<file path="config.mk">
export PLATFORM = ihp-sg13g2
export DESIGN_NAME = if_fetch_unit
export DESIGN_NICKNAME = d
export VERILOG_FILES = /design/src/rtl/riscv_pipe_pkg.sv /design/src/rtl/if_fetch_unit.sv
export SDC_FILE = /design/constraint.sdc
export NUM_CORES = 1
export LEC_CHECK = 0
export ABC_AREA = 1
export BUFFER_PORTS_ARGS = -buffer_cell sg13g2_buf_2
export CORE_ASPECT_RATIO = 1.4
export CORE_UTILIZATION = 50
export CTS_CLUSTER_DIAMETER = 40
export DETAILED_ROUTE_END_ITERATION = 7
export GPL_TIMING_DRIVEN = 0
export PLACE_DENSITY_LB_ADDON = 0.2
export SYNTH_ARGS = -nofsm -noshare
export SYNTH_HDL_FRONTEND = slang
export SYNTH_SLANG_ARGS = --single-unit
export TNS_END_PERCENT = 50
</file>
<file path="constraint.sdc">
create_clock -name i_clk -period 3.53 [get_ports i_clk]
set_input_delay 0.5295 -clock i_clk [delete_from_list [all_inputs] [get_ports i_clk]]
set_output_delay 0.5295 -clock i_clk [all_outputs]
set_load 0.01 [all_outputs]
</file>
<file path="src/rtl/riscv_pipe_pkg.sv">
// riscv_pipe_pkg: constants and types shared by the IF stage and the IF/ID register.
// rev 1.0
`default_nettype none

package riscv_pipe_pkg;

   localparam logic [31:0] NOP_INSTR = 32'h0000_7013;
   localparam logic [31:0] PC_STEP   = 32'd4;

   typedef enum logic [1:0] {
      IDLE  = 2'd0,
      FETCH = 2'd1,
      HOLD  = 2'd2,
      DRAIN = 2'd3
   } fetch_state_t;

endpackage

`default_nettype wire

</file>
<file path="src/rtl/if_fetch_unit.sv">
// if_fetch_unit: owns the PC, fetches one word at a time over req/ack and buffers it for IF/ID.
// rev 1.0
`default_nettype none

module if_fetch_unit #(
   parameter logic [31:0] RESET_PC  = 32'h0000_0000,
   parameter logic [31:0] NOP_INSTR = riscv_pipe_pkg::NOP_INSTR,
   parameter logic [31:0] PC_STEP   = riscv_pipe_pkg::PC_STEP
) (
   input  logic        i_clk,
   input  logic        i_reset,
   input  logic        i_IFIDWrite,
   input  logic        i_redirect,
   input  logic [31:0] i_redirect_pc,
   output logic        o_imem_req,
   output logic [31:0] o_imem_addr,
   input  logic        i_imem_ack,
   input  logic [31:0] i_imem_rdata,
   output logic [31:0] o_if_pc,
   output logic [31:0] o_if_instr,
   output logic        o_if_valid,
   output logic        o_fetch_busy
);

   import riscv_pipe_pkg::*;

   fetch_state_t state, state_nxt;
   logic [31:0]  pc, pc_nxt;
   logic [31:0]  req_pc, req_pc_nxt;
   logic [31:0]  buf_pc, buf_pc_nxt;
   logic [31:0]  buf_instr, buf_instr_nxt;
   logic [31:0]  target;

   assign target = i_redirect_pc & ~32'h0000_0003;

   always_ff @(posedge i_clk or posedge i_reset) begin
      if (i_reset) begin
         state     <= IDLE;
         pc        <= RESET_PC;
         req_pc    <= RESET_PC;
         buf_pc    <= RESET_PC;
         buf_instr <= NOP_INSTR;
      end else begin
         state     <= state_nxt;
         pc        <= pc_nxt;
         req_pc    <= req_pc_nxt;
         buf_pc    <= buf_pc_nxt;
         buf_instr <= buf_instr_nxt;
      end
   end

   always_comb begin
      state_nxt     = state;
      pc_nxt        = pc;
      req_pc_nxt    = req_pc;
      buf_pc_nxt    = buf_pc;
      buf_instr_nxt = buf_instr;
      case (state)
         IDLE: begin
            state_nxt = FETCH;
            if (i_redirect) begin
               pc_nxt     = target;
               req_pc_nxt = target;
            end else begin
               req_pc_nxt = pc;
            end
         end
         FETCH: begin
            if (i_redirect && i_imem_ack) begin
               pc_nxt     = target;
               req_pc_nxt = target;
            end else if (i_redirect) begin
               // the in-flight request cannot be withdrawn, so wait for its ack
               pc_nxt    = target;
               state_nxt = DRAIN;
            end else if (i_imem_ack) begin
               buf_pc_nxt    = req_pc;
               buf_instr_nxt = i_imem_rdata;
               state_nxt     = HOLD;
            end
         end
         DRAIN: begin
            if (i_redirect) begin
               pc_nxt = target;
            end
            if (i_imem_ack) begin
               req_pc_nxt = i_redirect ? target : pc;
               state_nxt  = FETCH;
            end
         end
         HOLD: begin
            if (i_redirect) begin
               pc_nxt     = target;
               req_pc_nxt = target;
               state_nxt  = FETCH;
            end else if (i_IFIDWrite) begin
               pc_nxt     = buf_pc + PC_STEP;
               req_pc_nxt = buf_pc + PC_STEP;
               state_nxt  = FETCH;
            end
         end
         default: state_nxt = IDLE;
      endcase
   end

   assign o_imem_req   = (state == FETCH) || (state == DRAIN);
   assign o_fetch_busy = o_imem_req;
   assign o_imem_addr  = req_pc;
   // a redirect squashes the buffered word combinationally so IF/ID captures a bubble
   assign o_if_valid   = (state == HOLD) && !i_redirect;
   assign o_if_instr   = o_if_valid ? buf_instr : NOP_INSTR;
   assign o_if_pc      = (state == HOLD) ? buf_pc : pc;

endmodule

`default_nettype wire

</file>
==> After elaboration in Yosys (flattened, before gate mapping) <==
Index checks and enable logic that the tools add are counted.
{ "word_totals": {"input_bits": 69, "output_inout_bits": 99, "elab_cells": 42, "ff_bits": 130} }
{ "classes": {"n_reduce_logical": 9, "bitwise_logic": 2, "n_mux": 17, "n_eq_ne": 8, "n_addsub": 1} }
{ "ops": {"columns": ["op", "n"], "rows": [
  ["32-bit 2-to-1 mux", 8],
  ["32-bit case mux with 4 select lines", 1],
  ["32-bit case mux with 3 select lines", 1],
  ["32-bit by 3-bit adder with 32-bit output, second input constant", 1],
  ["2-bit 2-to-1 mux", 6],
  ["2-bit case mux with 4 select lines", 1],
  ["4-bit AND reduction", 2],
  ["2-bit inequality test, second input constant", 3],
  ["3-bit inequality test, second input constant", 2],
  ["2-bit == test, second input constant", 2],
  ["3-bit AND reduction", 1],
  ["2-bit by 1-bit == test with 1-bit output, second input constant", 1],
  ["1-bit logical AND", 2],
  ["2-bit logical NOT", 1],
  ["1-bit NOT", 2],
  ["2-bit OR reduction", 1],
  ["1-bit logical NOT", 1],
  ["1-bit logical OR", 1]
]} }

==> Depth between registers and ports, before layout <==
{ "depth": {"word_depth": 4, "depth_mapped": 17, "mapped_depth_nobuf": 17} }

==> Worst setup path after synthesis <==
No wires, ideal clock.
{ "synth_timing": {"kind": "register to register", "startpoint": "register buf_pc[3]", "endpoint": "register req_pc[28] (netlist: o_imem_addr[28])", "stages_incl_launch_ff": 16, "path_buffers": 0, "synth_period_minus_slack_ps": 2393, "required_ps": 3408, "arrival_ps": 2272, "setup_slack_ps": 1137, "cell_sequence": "dfrbpq_1 nand3_1 nor3_2 nand4_1 nor3_2 nand4_1 nor3_2 nand4_1 nor3_2 nand4_1 nor3_2 nand2_2 xnor2_1 o21ai_1 nand2_2 a21oi_2"} }
{ "synth_via": {"elab_chain_len": 4} }
{ "synth_lines": {"columns": ["element", "line", "rtl"], "rows": [
  ["start, declared", "if_fetch_unit.sv:30", "logic [31:0] buf_pc, buf_pc_nxt;"],
  ["start signal, assigned", "if_fetch_unit.sv:47", "buf_pc <= buf_pc_nxt;"],
  ["32-bit by 3-bit adder with 32-bit output", "if_fetch_unit.sv:98", "req_pc_nxt = buf_pc + PC_STEP;"],
  ["32-bit 2-to-1 mux", "if_fetch_unit.sv:96", "end else if (i_IFIDWrite) begin"],
  ["32-bit 2-to-1 mux", "if_fetch_unit.sv:92", "if (i_redirect) begin"],
  ["32-bit case mux with 4 select lines", "if_fetch_unit.sv:58", "case (state)"],
  ["end signal, assigned", "if_fetch_unit.sv:46", "req_pc <= req_pc_nxt;"],
  ["end, declared", "if_fetch_unit.sv:29", "logic [31:0] req_pc, req_pc_nxt;"]
]} }
Every way passes these cells. The select of a mux whose other input is x is not followed.
A chain may end at the register's enable or synchronous reset.

==> Worst setup path in the final report <==
{ "layout_timing": {"startpoint": "register buf_pc[4]", "endpoint": "register pc[29]"} }
{ "layout_via": {"elab_chain_len": 4} }
{ "layout_lines": {"columns": ["element", "line", "rtl"], "rows": [
  ["32-bit by 3-bit adder with 32-bit output", "if_fetch_unit.sv:97", "pc_nxt = buf_pc + PC_STEP;"],
  ["32-bit 2-to-1 mux", "if_fetch_unit.sv:96", null],
  ["32-bit 2-to-1 mux", "if_fetch_unit.sv:92", null],
  ["32-bit case mux with 3 select lines", "if_fetch_unit.sv:58", null],
  ["end signal, assigned", "if_fetch_unit.sv:45", "pc <= pc_nxt;"],
  ["end, declared", "if_fetch_unit.sv:28", "logic [31:0] pc, pc_nxt;"]
]} }
Every way passes these cells. The select of a mux whose other input is x is not followed.

==> impl_metrics.tcl <==
set metrics [dict create \
    min_period_over_period_pct 85.7 \
    dr.first_iter.drc_count 556 \
    stdcell_count 1141 \
    grt_max_degree 17 \
    ys.warnings.count 1 \
    grt-ovfl-total 0 \
    powerDensity_mw_per_mm2 402 \
    worst_path_max_delay_cell "nand4_1" \
    stdcell_area_mm2 0.0162 \
    die_w_um 169 \
    floorplan.die_area_mm2 0.0377 \
    maxSlewHeadroom_pct 88.7 \
    placed_area_mm2 0.0147 \
    n_tap_cell 0 \
    routedWlPerCell_um 30.6 \
    numCtsBuffers 49 \
    p_leak_nw 640 \
    min_from "buf_instr[29]" \
    clock_skew_ns 0.0267 \
    ios 168 \
    portBuffers 165 \
    crit_start "buf_pc[4]" \
    clock-root-buffer "buf_8" \
    chipHeight_um 223 \
    antenna_cells 0 \
    rsz0062_at_grt "false" \
    layout_common_cells "buf_2 (167), buf_1 (137), nand2_1 (131)" \
    worst_pin_slew_ns 0.284 \
    antenna_left 0 \
    yosys.area_share.simple_pct 16.6 \
    firstDrtPassIters 4 \
    gp_congestion 0.530 \
    cts_sinks 130 \
    synth-compound-area-share_pct 22.1 \
    finalSetupViolCount 0 \
    drc 0 \
    cts_setup_buffers 0 \
    num_vias 7372 \
    cts_tree "built" \
    totalWireLength_um 34900 \
    cp_num_buf_inv 0 \
    worst_setup_path_start_kind "flop" \
    insertion_delay_ns 0.38 \
    grt_pass1_wl_um 52500 \
    required_ns 3.77 \
    clockBufferDepth 3 \
    area_growth_pct 28.5 \
    hold_viol_final 0 \
    syn_avg_cell_area_um2 14.9 \
    worstSetupPathType "flop to flop" \
    drv_fanout 1 \
    htreeDepth 5 \
    r2r_start "buf_pc[4]" \
    final_common_cell "buf_2" \
    peakVddDrop_mv 6.89 \
    synth_top_area_share_pct 50.5 \
    synth_top_area_cell "dfrbpq_1" \
    path_clk_slew_ns 0.02 \
    dpl.hpwl_um 27200 \
    rows 49 \
    status "finished, violations left" \
    grt_use_total_pct 12.5 \
    synth_mux_area_share_pct 2.30 \
    holdCritPathClass "flop to flop" \
    grt_pass1_vias 7288 \
    crit_path_max_fanout 4 \
    syn-num-nets 914 \
    synth-seq-cells 130 \
    yosysSeqAreaShare_pct 50.5 \
    synthesis.area_mm2 0.0126 \
    whs_ns 0.290 \
    drive_gt1_share_pct 20.3 \
    holdBufCountCts 0 \
    fin_util_pct 65.3 \
    timing.fmax_ghz 0.330 \
    cts.repair.resized 0 \
    maxCapViolCount 0 \
    cp-end-kind "flop" \
    grt_antenna_before_repair 0 \
    placed_cells_incl_taps 1090 \
    crit_family "simple AND/OR/NAND/NOR gates" \
    violations "fanout limit" \
    period_minus_slack_ns 3.03 \
    viasPerCell 6.46 \
    start_util_pct 50.9 \
    synth_comb_area_leader "compound AO/OA/AOI/OAI gates" \
    final_nets 1210 \
    synthCells 845 \
    design.core.area_mm2 0.0248 \
    synth_cell_types 23 \
    crit_chain "nand3_1 > nor3_2 > nand4_1 > nor3_2 > nand4_1 > nor3_2 > nand4_1 > nor3_2 > nand4_1 > nor2_1 > nand2_2 > nor2_2 > xnor2_1 > o21ai_1 > nand2_1 > a21oi_1" \
    synthXorXnorAreaFrac_pct 0.230 \
    crit_arrival_ns 3.27 \
    fin_tns_setup_ns 0 \
    slew_viol_final 0 \
    r2r_slack_ns 0.50 \
    cpPeakStageDelay_ns 0.29 \
    yosys-top-cells-area "dfrbpq_1 (50%), nand2_1 (7.5%), o21ai_1 (6.9%)" \
]
==> tightest hold or removal path, cell delays in order, from the launching register on <==
cell and delay, ns:
dfrbpq_1 0.16, inv_1 0.04, a21oi_1 0.05
==> stage by stage <==
step | worst slack [ns] | power, mW
6_report | 0.504 | 6.51
5_1_grt | 0.0786 | 6.81
4_1_cts | 0.569 | 6.51
3_5_place_dp | 0.581 | 4.60
3_3_place_gp | -0.374 | 4.52
2_1_floorplan | 0.570 | 3.93
==> where the power goes <==
part | total, mW | internal (mW) | switching (mW)
Sequential | 3.04 | 2.82 | 0.219
Combinational | 1.58 | 0.632 | 0.945
Clock | 1.90 | 1.34 | 0.554
==> state kept, by name, summed over array words and instances (netlist names) <==
signal / flops
pc: 32
buf_pc: 32
state: 2
o_imem_addr: 32
buf_instr: 32
==> cell families after synthesis <==
logic type	after synthesis
AOI/OAI and AO/OA	267
and+or+nand+nor	261
buffers and inverters	169
DFF	130
muxes	16
xor gates and xnor gates	2
==> worst paths after layout <==
check	endpoint	cells after the start
max	pc[29]	16
max in group asynchronous	buf_instr[11]	6
min in group asynchronous	buf_instr[7]	4
min reg2reg	buf_instr[29]	2
max reg2reg	pc[29]	16
min	buf_instr[29]	2
==> cell usage after synthesis <==
cell      instances
nand2_1         131
buf_4             1
a21oi_2           4
nand4_1           5
dfrbpq_1        130
nand3_1          33
nor2b_1          15
nor2_2            1
nand2b_1         16
mux2_1           16
a21oi_1          59
inv_1           109
buf_1            57
nand2_2           5
nor2_1           49
nor3_1            1
nor3_2            5
o21ai_1          96
a21o_1           24
buf_2             2
a22oi_1          55
xnor2_1           2
a221oi_1         29
==> routing by layer <==
metal	wire length, um	global-route usage, %
Metal5	89	0
Metal4	3030	1.29
Metal3	15300	18.8
Metal2	16500	31.6
==> final cells by class <==
class | instances | area (um^2)
fill | 1305 | 8600
sequential | 130 | 6370
multi-input combinational | 546 | 5210
timing repair buffer | 245 | 2080
clock buffer | 49 | 1500
inverter | 109 | 593
buffer | 60 | 446
clock inverter | 2 | 10.9
Note: power is estimated with default switching activity, not from simulation.
